## src/rtl/pwm_cmd_sequencer.sv

```systemverilog
// Avalon-MM master for the 3-phase centre-aligned PWM slave: power-up
// programming, per-command compare-pair loading with deadtime, commit,
// update-window tracking on the slave irq, and a commit watchdog.
module pwm_cmd_sequencer #(
  parameter logic [15:0] MAX_CTR    = 16'd2500,
  parameter logic [15:0] DEADTIME   = 16'd50,
  parameter int unsigned WDOG_LIMIT = 8
) (
  input  logic        clk,
  input  logic        reset,
  input  logic        cmd_valid,
  output logic        cmd_ready,
  input  logic [15:0] cmd_duty0,
  input  logic [15:0] cmd_duty1,
  input  logic [15:0] cmd_duty2,
  output logic [3:0]  m_addr,
  output logic        m_write,
  output logic [31:0] m_writedata,
  input  logic        m_waitreq,
  input  logic        pwm_irq,
  output logic        fault,
  input  logic        fault_clr
);

  typedef enum logic [2:0] {
    S_INIT,
    S_IDLE,
    S_LOAD,
    S_COMMIT,
    S_ARMED,
    S_TRIP,
    S_FAULT
  } state_t;

  localparam logic [7:0] LIMIT8 = 8'(WDOG_LIMIT);

  state_t      r_state, w_state_nxt;
  logic [2:0]  r_idx, w_idx_nxt, w_idx_inc;
  logic        r_write, w_write_nxt;
  logic [3:0]  r_addr, w_addr_nxt;
  logic [15:0] r_data, w_data_nxt;
  logic [7:0]  r_wdog, w_wdog_nxt, w_wdog_inc;
  logic        r_fault, w_fault_nxt;
  logic [15:0] r_duty0, r_duty1, r_duty2;
  logic        w_latch;
  logic        w_done;
  logic        w_trip;

  function automatic logic [15:0] f_clamp(input logic [15:0] d);
    return (d > MAX_CTR) ? MAX_CTR : d;
  endfunction

  function automatic logic [15:0] f_low(input logic [15:0] d);
    return (d < DEADTIME) ? 16'd0 : (d - DEADTIME);
  endfunction

  function automatic logic [15:0] f_high(input logic [15:0] d);
    logic [16:0] s;
    s = {1'b0, d} + {1'b0, DEADTIME};
    return s[16] ? 16'hFFFF : s[15:0];
  endfunction

  function automatic logic [3:0] f_init_addr(input logic [2:0] idx);
    case (idx)
      3'd0:    return 4'h8;
      3'd1:    return 4'hA;
      3'd2:    return 4'hB;
      3'd3:    return 4'hC;
      3'd4:    return 4'hD;
      default: return 4'h9;
    endcase
  endfunction

  function automatic logic [15:0] f_init_data(input logic [2:0] idx);
    case (idx)
      3'd0:    return MAX_CTR;
      3'd1:    return 16'd1;
      3'd2:    return 16'd0;
      3'd3:    return 16'd1;
      3'd4:    return 16'd0;
      default: return 16'd1;
    endcase
  endfunction

  // Even index = low compare, odd = high compare; idx[2:1] selects the phase.
  function automatic logic [15:0] f_load_data(input logic [2:0] idx, input logic [15:0] d0,
                                              input logic [15:0] d1, input logic [15:0] d2);
    logic [15:0] d;
    case (idx[2:1])
      2'd0:    d = d0;
      2'd1:    d = d1;
      default: d = d2;
    endcase
    return idx[0] ? f_high(d) : f_low(d);
  endfunction

  assign w_done     = r_write & ~m_waitreq;
  assign w_idx_inc  = r_idx + 3'd1;
  assign w_wdog_inc = (r_wdog == 8'hFF) ? r_wdog : (r_wdog + 8'd1);
  assign w_trip     = pwm_irq & (w_wdog_inc >= LIMIT8);

  assign m_write     = r_write;
  assign m_addr      = r_addr;
  assign m_writedata = {16'h0000, r_data};
  assign fault       = r_fault;

  // State and bus registers; reset drops any write in flight immediately.
  always_ff @(posedge clk or posedge reset) begin
    if (reset) begin
      r_state <= S_INIT;
      r_idx   <= '0;
      r_write <= 1'b0;
      r_addr  <= '0;
      r_data  <= '0;
      r_wdog  <= '0;
      r_fault <= 1'b0;
      r_duty0 <= '0;
      r_duty1 <= '0;
      r_duty2 <= '0;
    end else begin
      r_state <= w_state_nxt;
      r_idx   <= w_idx_nxt;
      r_write <= w_write_nxt;
      r_addr  <= w_addr_nxt;
      r_data  <= w_data_nxt;
      r_wdog  <= w_wdog_nxt;
      r_fault <= w_fault_nxt;
      if (w_latch) begin
        r_duty0 <= f_clamp(cmd_duty0);
        r_duty1 <= f_clamp(cmd_duty1);
        r_duty2 <= f_clamp(cmd_duty2);
      end
    end
  end

  // Next state plus the next bus word; a write is only replaced once it completes.
  always_comb begin
    w_state_nxt = r_state;
    w_idx_nxt   = r_idx;
    w_write_nxt = r_write;
    w_addr_nxt  = r_addr;
    w_data_nxt  = r_data;
    w_wdog_nxt  = r_wdog;
    w_fault_nxt = r_fault;
    w_latch     = 1'b0;
    cmd_ready   = 1'b0;

    case (r_state)
      S_INIT: begin
        if (!r_write) begin
          w_write_nxt = 1'b1;
          w_addr_nxt  = f_init_addr(r_idx);
          w_data_nxt  = f_init_data(r_idx);
        end else if (w_done) begin
          if (r_idx == 3'd5) begin
            w_write_nxt = 1'b0;
            w_idx_nxt   = '0;
            w_state_nxt = S_IDLE;
          end else begin
            w_idx_nxt  = w_idx_inc;
            w_addr_nxt = f_init_addr(w_idx_inc);
            w_data_nxt = f_init_data(w_idx_inc);
          end
        end
      end

      S_IDLE: begin
        // Ready is withheld when a watchdog trip lands in the same cycle.
        cmd_ready = ~w_trip;
        if (pwm_irq) w_wdog_nxt = w_wdog_inc;
        if (w_trip) begin
          w_state_nxt = S_TRIP;
          w_write_nxt = 1'b1;
          w_addr_nxt  = 4'h9;
          w_data_nxt  = 16'd0;
        end else if (cmd_valid) begin
          w_latch     = 1'b1;
          w_state_nxt = S_LOAD;
          w_idx_nxt   = '0;
          w_write_nxt = 1'b1;
          w_addr_nxt  = 4'h0;
          w_data_nxt  = f_low(f_clamp(cmd_duty0));
        end
      end

      S_LOAD: begin
        if (w_done) begin
          if (r_idx == 3'd5) begin
            w_idx_nxt   = '0;
            w_state_nxt = S_COMMIT;
            w_addr_nxt  = 4'hF;
            w_data_nxt  = 16'd1;
          end else begin
            w_idx_nxt  = w_idx_inc;
            w_addr_nxt = {1'b0, w_idx_inc};
            w_data_nxt = f_load_data(w_idx_inc, r_duty0, r_duty1, r_duty2);
          end
        end
      end

      S_COMMIT: begin
        if (w_done) begin
          w_write_nxt = 1'b0;
          w_wdog_nxt  = '0;
          w_state_nxt = S_ARMED;
        end
      end

      S_ARMED: begin
        if (pwm_irq) begin
          w_wdog_nxt = w_wdog_inc;
          if (w_trip) begin
            w_state_nxt = S_TRIP;
            w_write_nxt = 1'b1;
            w_addr_nxt  = 4'h9;
            w_data_nxt  = 16'd0;
          end else begin
            w_state_nxt = S_IDLE;
          end
        end
      end

      S_TRIP: begin
        if (w_done) begin
          w_write_nxt = 1'b0;
          w_fault_nxt = 1'b1;
          w_state_nxt = S_FAULT;
        end
      end

      S_FAULT: begin
        if (fault_clr) begin
          w_fault_nxt = 1'b0;
          w_wdog_nxt  = '0;
          w_idx_nxt   = '0;
          w_state_nxt = S_INIT;
        end
      end

      default: w_state_nxt = S_INIT;
    endcase
  end

endmodule

```

## config.mk

```make
export PLATFORM = asap7
export DESIGN_NAME = pwm_cmd_sequencer
export DESIGN_NICKNAME = d
export VERILOG_FILES = /design/src/rtl/pwm_cmd_sequencer.sv
export SDC_FILE = /design/constraint.sdc
export NUM_CORES = 1
export LEC_CHECK = 0
export ABC_AREA = 1
export BUFFER_PORTS_ARGS = -buffer_cell BUFx2_ASAP7_75t_R
export CORE_MARGIN = 1
export CORE_UTILIZATION = 56
export CORNER = TC
export CTS_CLUSTER_DIAMETER = 25
export DETAILED_ROUTE_END_ITERATION = 10
export GPL_TIMING_DRIVEN = 0
export HOLD_SLACK_MARGIN = 6.0
export PLACE_DENSITY = 0.9
export SYNTH_ARGS = -nofsm -noshare
export SYNTH_HDL_FRONTEND = slang
export SYNTH_SLANG_ARGS = --single-unit
```

## constraint.sdc

```tcl
# times in ps, capacitances in fF
create_clock -name clk -period 660 [get_ports clk]
set_input_delay 33 -clock clk [delete_from_list [all_inputs] [get_ports clk]]
set_output_delay 33 -clock clk [all_outputs]
set_load 10 [all_outputs]
```

Word level (Yosys, flattened, before mapping)
Cells that the tools add are included.
{"block": "op_classes", "magnitude_cmp": 6, "bitwise": 4, "eq_ne": 34, "n_reduce_logical": 19, "mux": 75, "addsub": 5}
{"op": "2-to-1 mux 16 bit", "n": 19}
{"op": "case mux 16 bit (4 select lines)", "n": 1}
{"op": "2-to-1 mux 3 bit", "n": 17}
{"op": "greater-than comparator 16 x 12 -> 1 bit, second input constant", "n": 3}
{"op": "case mux 12 bit (2 select lines)", "n": 2}
{"op": "2-to-1 mux 4 bit", "n": 9}
{"op": "less-than comparator 16 x 6 -> 1 bit, second input constant", "n": 2}
{"op": "2-to-1 mux 8 bit", "n": 4}
{"op": "case mux 16 bit (2 select lines)", "n": 1}
{"op": "subtractor 16 x 6 -> 16 bit, second input constant", "n": 2}
{"op": "case mux 3 bit (5 select lines)", "n": 2}
{"op": "inequality test 2 bit, second input constant", "n": 12}
{"op": "case mux 8 bit (3 select lines)", "n": 1}
{"op": "case mux 3 bit (7 select lines)", "n": 1}
{"op": "equality test 3 x 2 -> 1 bit, second input constant", "n": 6}
{"op": "equality test 3 bit, second input constant", "n": 6}
{"op": "adder 16 x 6 -> 17 bit, second input constant", "n": 1}
{"op": "case mux 4 bit (4 select lines)", "n": 1}
{"op": "2-to-1 mux 1 bit", "n": 14}
{"op": "case mux 3 bit (4 select lines)", "n": 1}
{"op": "nonzero test 4 bit", "n": 3}
{"op": "AND reduction 10 bit", "n": 1}
{"op": "AND reduction 5 bit", "n": 2}
{"op": "equality test 3 x 1 -> 1 bit, second input constant", "n": 3}
{"op": "19 further kinds", "n": 29}
{"block": "word_totals", "register_bits": 84, "elab_cells": 153, "output_inout_bits": 39}

Depth between registers and ports, before layout
Gate-level depths: netlist of run 1.
{"block": "logic_depth", "depth_word": 12, "mapped_depth": 14}

Worst setup path after synthesis of run 1
No wires, ideal clock.
{"block": "synth_timing", "path_kind": "register to register", "from": "register r_idx[1]", "to": "register r_data[12]", "arrival_time_ps": 356.4, "setup_ps": 26.9, "setup_slack_ps": 276.6, "n_path_buf": 2, "stages_incl_launch_ff": 13, "synth_period_minus_slack_ps": 383.4, "path_cell_list": "DFFASRHQNx1 BUFx12f XOR2x2 BUFx12f NAND3x1 NAND3x2 NAND2x1 OAI21x1 NAND2x2 NOR2x1 NAND2x1 OR3x1 OAI21x1"}
{"block": "synth_via", "elab_chain_cells": 12, "word_cells_on_any_way": 19}
{"element": "start, declared", "line_no": "38", "text": "logic [2:0] r_idx, w_idx_nxt, w_idx_inc;"}
{"element": "start signal, assigned", "line_no": "122", "text": "r_idx <= w_idx_nxt;"}
{"element": "adder 3 x 1 -> 3 bit", "line_no": "98", "text": "assign w_idx_inc = r_idx + 3'd1;"}
{"element": "equality test 2 x 1 -> 1 bit or zero test 2 bit (tied branches)", "line_no": "89", "text": "case (idx[2:1])"}
{"element": "case mux 16 bit (2 select lines)", "line_no": "89"}
{"element": "2-to-1 mux 16 bit", "line_no": "188", "text": "if (r_idx == 3'd5) begin"}
{"element": "2-to-1 mux 16 bit", "line_no": "187", "text": "if (w_done) begin"}
{"element": "2-to-1 mux 16 bit", "line_no": "148", "text": "case (r_state)"}
{"element": "subtractor 16 x 6 -> 16 bit (tied with other cells)", "line_no": "54", "text": "return (d < DEADTIME) ? 16'd0 : (d - DEADTIME);"}
{"element": "2-to-1 mux 16 bit, on equally long branches", "line_no": "54, 60"}
{"element": "2-to-1 mux 16 bit", "line_no": "94", "text": "return idx[0] ? f_high(d) : f_low(d);"}
{"element": "2-to-1 mux 16 bit", "line_no": "188"}
{"element": "2-to-1 mux 16 bit", "line_no": "187"}
{"element": "case mux 16 bit (4 select lines)", "line_no": "148"}
{"element": "end signal, assigned", "line_no": "125", "text": "r_data <= w_data_nxt;"}
{"element": "end, declared", "line_no": "41", "text": "logic [15:0] r_data, w_data_nxt;"}
Parallel ways exist; a longest one is shown, timed or not. The select of a mux whose other input is x is not followed.
A chain may end at the register's enable or synchronous reset.

Worst setup path after layout of run 1
{"block": "layout_timing", "from": "register r_idx[1]", "to": "register r_data[2]"}
Same word-level chain as after synthesis.

==> flow_metrics.env, run 1 <==
export IMPL_routed_wl_mm=1.73
export IMPL_coreArea_um2=150
export IMPL_stdcell_area_um2=102
export IMPL_final_setup_tns_ps=0
export IMPL_wl_m2_um=595
export IMPL_ant_nets=0
export IMPL_vdd_ir_drop_max_mv=3.11
export IMPL_cts_setup_buffers=0
export IMPL_portBuffers=76
export IMPL_cts_root_buffer="BUFx4"
export IMPL_worstSetupPathType="flop to flop"
export IMPL_dp_cells=959
export IMPL_p_sw_mw=0.542
export IMPL_num_antenna_cells=0
export IMPL_nNetsFinal=964
export IMPL_synth_area_per_cell_um2=0.122
export IMPL_drt_iter0_drc=150
export IMPL_final_setup_worst_slack_ps=243
export IMPL_slew_violations=0
export IMPL_track_usage_pct=10.4
export IMPL_grt_max_degree=33
export IMPL_place_congestion=0.575
export IMPL_area_growth_pct=19.1
export IMPL_place_ws_ps=250
export IMPL_hold_class="input pin to flop"
export IMPL_placed_cell_area_um2=98.4
export IMPL_tightestPinTransition_ps=105
export IMPL_wl_m4_um=194
export IMPL_die_x_um=14.4
export IMPL_slew_headroom_pct=67.1
export IMPL_hpwl_mm=1.41
export IMPL_num_rows=45
export IMPL_synth_async_reset_ratio_pct=100
export IMPL_sw_frac_of_total_pct=52.9
export IMPL_cp_required_ps=706
export IMPL_io_pins=93
export IMPL_drv_cap=0
export IMPL_grt_pass1_vias=6162
export IMPL_drive_above_1_share_pct=28.6
export IMPL_finalSetupViolations=0
export IMPL_cts_sinks=72
export IMPL_finalHoldViolCount=0
export IMPL_crit_buf_inv=2
export IMPL_crit_arrival_ps=463
export IMPL_internal_power_mw=0.482
export IMPL_final_cells=1005
export IMPL_grt_pass1_wl_mm=2.82
export IMPL_sequentialPowerShare_pct=18.9
export IMPL_setup_worst_path_end_class="flop"
export IMPL_clockPowerShare_pct=8.2
export IMPL_cp_top_family="simple AND/OR/NAND/NOR gates"
export IMPL_dr_wl_m3_um=877
export IMPL_rsz0062_at_grt="false"
export IMPL_cpMostUsedCell="NAND3x1"
export IMPL_start_util_pct=57.4
export IMPL_yosysUniqueCellTypes=42
export IMPL_clockBufferDepth=2
export IMPL_fin_crit_sh_pct=63.2
export IMPL_p_leak_nw=76.3
export IMPL_skew_ps=5.20
export IMPL_cpPeakStageDelay_ps=70
export IMPL_drcViolationCount=0
export IMPL_combPwrFrac_pct=72.9
export IMPL_vias_per_cell=6.52
export IMPL_whs_ps=8.62
export IMPL_cts_tree="done"
export IMPL_timing_fmax_ghz=2.40
export IMPL_clock_latency_ps=65
export IMPL_layout_min_cycle_time_ps=417
export IMPL_crit_chain="BUFx12f > XOR2x2 > BUFx12f > NAND3x1 > NAND3x1 > NOR2x1 > NAND3x1 > OAI21x1 > NAND2x1 > AOI21x1 > AOI21x1"
export IMPL_final_cell_mix="133 x BUFx2, 116 x INVx1, 72 x DFFASRHQNx1, 72 x TIEHIx1, 64 x NOR2x1"
export IMPL_dieArea_um2=207
export IMPL_syn_inst=705
export IMPL_cts_buffers=9
export IMPL_crit_path_start_kind="flop"
export IMPL_clkTransAtPathRegs_ps=22
export IMPL_yosys_warnings=1
export IMPL_drtPass1Iterations=4
export IMPL_grt_overflow=0
export IMPL_path_max_fanout=10
export IMPL_slowest_stage="DFFASRHQNx1"
export IMPL_mappedNetlistArea_um2=85.8
export IMPL_die_h_um=14.4
export IMPL_p_per_area_mw_per_mm2=10000
export IMPL_power_mw=1.02
export IMPL_final_core_util_pct=68.4
export IMPL_ys_seq_area_share_pct=31.8
export IMPL_final_common_cell="BUFx2"
export IMPL_htree_levels=3
export IMPL_synth_flop_cell="DFFASRHQNx1"
export IMPL_synth_seq_cells=72
export IMPL_wire_per_inst_um=1.73
export IMPL_status="complete, no violations"
export IMPL_vias=6550
## worst paths after layout
check / slack [ps] / from / to / depth (start not counted)
hold reg to reg: 56 / r_data[12]$_DFFE_PP0P_ / r_data[12]$_DFFE_PP0P_ / 1
setup / recovery: 243 / r_idx[1]$_DFFE_PP0P_ / r_data[2]$_DFFE_PP0P_ / 11
max in group asynchronous: 561 / reset / r_data[3]$_DFFE_PP0P_ / 5
min in group asynchronous: 17 / reset / r_duty2[9]$_DFFE_PP0P_ / 4
setup reg to reg: 243 / r_idx[1]$_DFFE_PP0P_ / r_data[2]$_DFFE_PP0P_ / 11
hold / removal: 9 / cmd_duty1[2] / r_duty1[2]$_DFFE_PP0P_ / 3
## area by class of cell
class	instances	area [um2]
tie cells	88	3.85
clock inverters	2	0.160
multi-input cells	471	49.4
repair buffers	108	8.37
inverters	121	5.41
fillers	775	47.3
plain buffers	39	3.67
flip-flops and latches	72	27.3
clock buffers	14	1.49
well taps	90	2.62
## routing by layer
layer	vias up	share of wire, %	global-route usage [%]
M4	70	11	2.65
M1	2595	-	-
M2	3453	34	23.4
M7	-	0	0
M6	0	0	0
M5	0	3.8	3.14
M3	432	51	21.6
## flip-flops by register name (all words and copies together), names as in the netlist
signal and cells:
r_state 3, r_duty1 12, r_duty2 12, r_idx 3, r_wdog 8, m_addr 4
r_duty0 12, fault 1, r_data 16, m_write 1
## synthesized netlist by cell type, types with 2 or more instances
| master | count | share of area [%] |
|---|---|---|
| AND2x2 | 46 | 4.7 |
| AO32x1 | 4 | 0.54 |
| NOR2x1 | 64 | 6.5 |
| AND3x1 | 30 | 3.1 |
| XOR2x2 | 6 | 1.1 |
| OR3x1 | 14 | 1.4 |
| BUFx12f | 3 | 0.92 |
| OR2x2 | 2 | 0.20 |
| INVx2 | 2 | 0.14 |
| AO22x1 | 7 | 1.1 |
| DFFASRHQNx1 | 72 | 32 |
| BUFx3 | 10 | 1.0 |
| BUFx2 | 24 | 2.0 |
| NAND2x2 | 6 | 1.0 |
| AND4x1 | 2 | 0.24 |
| OAI21x1 | 55 | 7.5 |
| NAND2x1 | 56 | 5.7 |
| OA21x2 | 17 | 2.0 |
| NAND3x2 | 4 | 1.4 |
| AO21x1 | 63 | 6.4 |
| AOI21x1 | 47 | 6.4 |
| NOR2x2 | 4 | 0.68 |
| OA211x2 | 3 | 0.41 |
| XNOR2x2 | 2 | 0.37 |
| NAND3x1 | 22 | 4.1 |
| INVx1 | 117 | 6.0 |
| OR4x1 | 8 | 0.95 |
## tightest hold or removal path, delay by kind of cell
| family | cells | cell delay, ps |
|---|---|---|
| compound gates | 2 | 40 |
| buf+inv | 1 | 16 |
## power groups by stage
stage	combinational, mW	clock [mW]	sequential (mW)
finish	0.746	0.0842	0.194
global route	0.776	0.0898	0.196
CTS	0.743	0.0858	0.194
detailed placement	0.740	0	0.197
global placement	0.729	0	0.196
floorplan	0.652	0	0.193
## what timing repair did
action | 4_1_cts | 5_1_grt
hold endpoints to repair | 32 | 6
endpoints found under the setup margin | 0 | 0
resized for setup | 0 | 0
hold buffers | 24 | 6
## logic make-up after synthesis
family / after synthesis / synth area share (%)
simple gates: 262 / 30.8
compound gates: 201 / 25.3
flops: 72 / 31.8
buf+inv: 160 / 10.6
xor+xnor: 8 / 1.49
other cells: 2 / 0.102
Power figures use the tool's default switching activity.
==> run 2, diff against run 1 <==
- ABC_AREA: 1 -> 0
- CORE_UTILIZATION: 56 -> 53
- clock period: 660 -> 368 ps (I/O delays scaled with it)
==> run 2 against run 1 <==
  * The run now ends with negative setup slack unresolved
  * First-iteration DRC count decreased by 12%
  * Global-route usage increased by 2.2 points
  * Cell area increased by 1.4%
  * Power increased by 65%
  * Synthesized area decreased by 7.7%
  * Core utilization increased by 3.5 points
  * Register-to-register slack got worse by 280 ps
  * Worst setup slack got worse by 280 ps
  * Final cell count decreased by 0.80%
  * Sequential power increased by 57%
  * Synthesized cell count decreased by 13%
  * Sequential share of layout area decreased by 0.38 points
==> flow_metrics.env, run 2 <==
export IMPL_synth_flop_cell="DFFASRHQNx1"
export IMPL_portBuffers=75
export IMPL_drv_cap=0
export IMPL_nNetsFinal=958
export IMPL_dieArea_um2=202
export IMPL_tightestPinTransition_ps=126
export IMPL_die_h_um=14.2
export IMPL_crit_chain="BUFx3 > XOR2x2 > BUFx6f > AO222x2 > AO21x1 > OR4x1 > AOI211x1 > BUFx6f > NOR2x2 > AO221x1 > OA211x2"
export IMPL_cts_tree="done"
export IMPL_synth_area_per_cell_um2=0.130
export IMPL_layout_min_cycle_time_ps=407
export IMPL_slew_headroom_pct=60.7
export IMPL_grt_overflow=0
export IMPL_vias_per_cell=7.32
export IMPL_final_common_cell="BUFx2"
export IMPL_p_leak_nw=86.7
export IMPL_cpMostUsedCell="BUFx6f"
export IMPL_coreArea_um2=144
export IMPL_synth_async_reset_ratio_pct=100
export IMPL_cp_required_ps=429
export IMPL_multi_input_area_um2=44.0
export IMPL_vias=7295
export IMPL_synth_seq_cells=72
export IMPL_rsz0062_at_grt="true"
export IMPL_drcViolationCount=0
export IMPL_finalSetupViolations=18
export IMPL_start_util_pct=54.9
export IMPL_path_max_fanout=6
export IMPL_cts_root_buffer="BUFx4"
export IMPL_crit_path_start_kind="flop"
export IMPL_hpwl_mm=1.46
export IMPL_area_growth_pct=31.0
export IMPL_vdd_ir_drop_max_mv=5.04
export IMPL_setup_worst_path_end_class="flop"
export IMPL_final_setup_worst_slack_ps=-39.0
export IMPL_netlist_top_cells_area="DFFASRHQNx1 34%, AO21x1 6.4%, INVx1 4.8%"
export IMPL_routed_wl_mm=2.06
export IMPL_yosysUniqueCellTypes=40
export IMPL_place_congestion=0.599
export IMPL_grt_pass1_wl_mm=3.23
export IMPL_track_usage_pct=12.6
export IMPL_crit_arrival_ps=468
export IMPL_cp_top_family="compound AO/OA/AOI/OAI gates"
export IMPL_yosys_warnings=1
export IMPL_whs_ps=9.33
export IMPL_synth_area_leader_cell="DFFASRHQNx1"
export IMPL_htree_levels=3
export IMPL_regArea_um2=27.3
export IMPL_drtPass1Iterations=4
export IMPL_num_rows=44
export IMPL_synthTopCellsByCount="87 x INVx1, 72 x DFFASRHQNx1, 58 x AO21x1"
export IMPL_fin_crit_sh_pct=111
export IMPL_cpPeakStageDelay_ps=70
export IMPL_clkTransAtPathRegs_ps=24
export IMPL_yosysTopAreaCellShare_pct=34.5
export IMPL_p_per_area_mw_per_mm2=16300
export IMPL_fill_cells=661
export IMPL_hold_class="input pin to asynchronous set/reset pin"
export IMPL_ant_nets=0
export IMPL_power_mw=1.69
export IMPL_finalHoldViolCount=0
export IMPL_clockBufferDepth=2
export IMPL_syn_inst=610
export IMPL_final_cell_mix="206 x BUFx2, 84 x INVx1, 72 x DFFASRHQNx1, 72 x TIEHIx1, 53 x AO21x1"
export IMPL_slew_violations=0
export IMPL_worstSetupPathType="flop to flop"
export IMPL_skew_ps=4.74
export IMPL_grt_pass1_vias=6733
export IMPL_cts_buffers=9
export IMPL_grt_max_degree=27
export IMPL_drt_iter0_drc=132
export IMPL_cts_sinks=72
export IMPL_drive_above_1_share_pct=44.6
export IMPL_timing_fmax_ghz=2.46
export IMPL_largest_reg_flops=16
export IMPL_ys_seq_area_share_pct=34.5
export IMPL_status="complete, but fails checks"
export IMPL_io_pins=93
export IMPL_mappedNetlistArea_um2=79.2
export IMPL_largest_register="r_data"
export IMPL_violations="negative setup slack"
export IMPL_crit_buf_inv=3
export IMPL_clock_latency_ps=66
export IMPL_die_x_um=14.2
export IMPL_slowest_stage="DFFASRHQNx1"
export IMPL_yosysMostFrequentCell="INVx1"
export IMPL_wire_per_inst_um=2.07
export IMPL_num_antenna_cells=0
==> run 2: cell count changes after synthesis, sizes merged, moves of 20 or more <==
cell / before / now
AND2: 46 / 26
NAND2: 62 / 18
OAI21: 55 / 25
NOR2: 68 / 23
AOI21: 47 / 14
INV: 121 / 87
NAND3: 26 / 0
==> run 2: repair_timing <==
action,4_1_cts,5_1_grt
setup buffers,17,11
pin swaps,7,12
hold endpoints to repair,64,2
hold buffers,90,2
cloned,1,0
endpoints found under the setup margin,26,41
resized for setup,9,12
==> run 2: worst paths after layout <==
| kind | start | end | slack (ps) | cells after the start |
|---|---|---|---|---|
| setup / recovery | r_idx[0]$_DFFE_PP0P_ | r_data[7]$_DFFE_PP0P_ | -39 | 11 |
| hold / removal | reset | r_duty1[9]$_DFFE_PP0P_ | 9 | 4 |
| setup reg to reg | r_idx[0]$_DFFE_PP0P_ | r_data[7]$_DFFE_PP0P_ | -39 | 11 |
| hold reg to reg | r_data[5]$_DFFE_PP0P_ | r_data[5]$_DFFE_PP0P_ | 56 | 1 |
| max in group asynchronous | reset | r_data[15]$_DFFE_PP0P_ | 270 | 5 |
| min in group clk | cmd_duty0[4] | r_duty0[4]$_DFFE_PP0P_ | 10 | 4 |
==> run 2: cell families after synthesis <==
| group | synth area share, % |
|---|---|
| other cells | 0.110 |
| simple gates | 17.6 |
| buf+inv | 10.3 |
| flops | 34.5 |
| compound gates | 34.3 |
| xor+xnor | 3.24 |
==> run 2: worst reg2reg max path, stage delays in order, from the launching register on <==
cell and delay, ps:
DFFASRHQNx1 70, BUFx3 27, XOR2x2 34, BUFx6f 23
AO222x2 41, AO21x1 34, OR4x1 47, AOI211x1 21
BUFx6f 23, NOR2x2 15, AO221x1 34, OA211x2 36
==> run 2: routing by layer <==
metal	routed length (um)	up-vias	GRT usage (%)
M1	-	2649	-
M2	632	3932	26.7
M3	1100	643	27.0
M4	260	71	2.97
M5	70	0	4.43
M6	0	0	0
M7	0	-	0
==> run 2: layout make-up <==
cell class	instances	share of cell area (%)
well taps	88	2.47
repair buffers	198	15.0
plain buffers	52	4.57
tie cells	88	3.71
clock buffers	11	1.28
inverters	87	3.71
multi-input cells	396	42.5
flip-flops and latches	72	26.3
clock inverters	5	0.436
==> run 2: report_power, final <==
part / total (mW) / internal [mW] / switching (mW)
Sequential: 0.305 / 0.265 / 0.0404
Clock: 0.163 / 0.0737 / 0.0893
Combinational: 1.22 / 0.548 / 0.675
Total: 1.69 / 0.887 / 0.805
==> run 2: metrics by stage <==
stage | utilization (%) | worst slack, ps | instance area (um2) | setup TNS (ps) | std cells
floorplan | - | -43.9 | 83.3 | -370 | 696
global placement | 63.3 | -76.0 | 91.4 | -930 | 859
detailed placement | 63.8 | -82.1 | 92.0 | -1035 | 861
CTS | 70.9 | -41.3 | 102 | -609 | 985
global route | 71.8 | -47.1 | 104 | -564 | 997
finish | 71.8 | -39.0 | 104 | -406 | 997
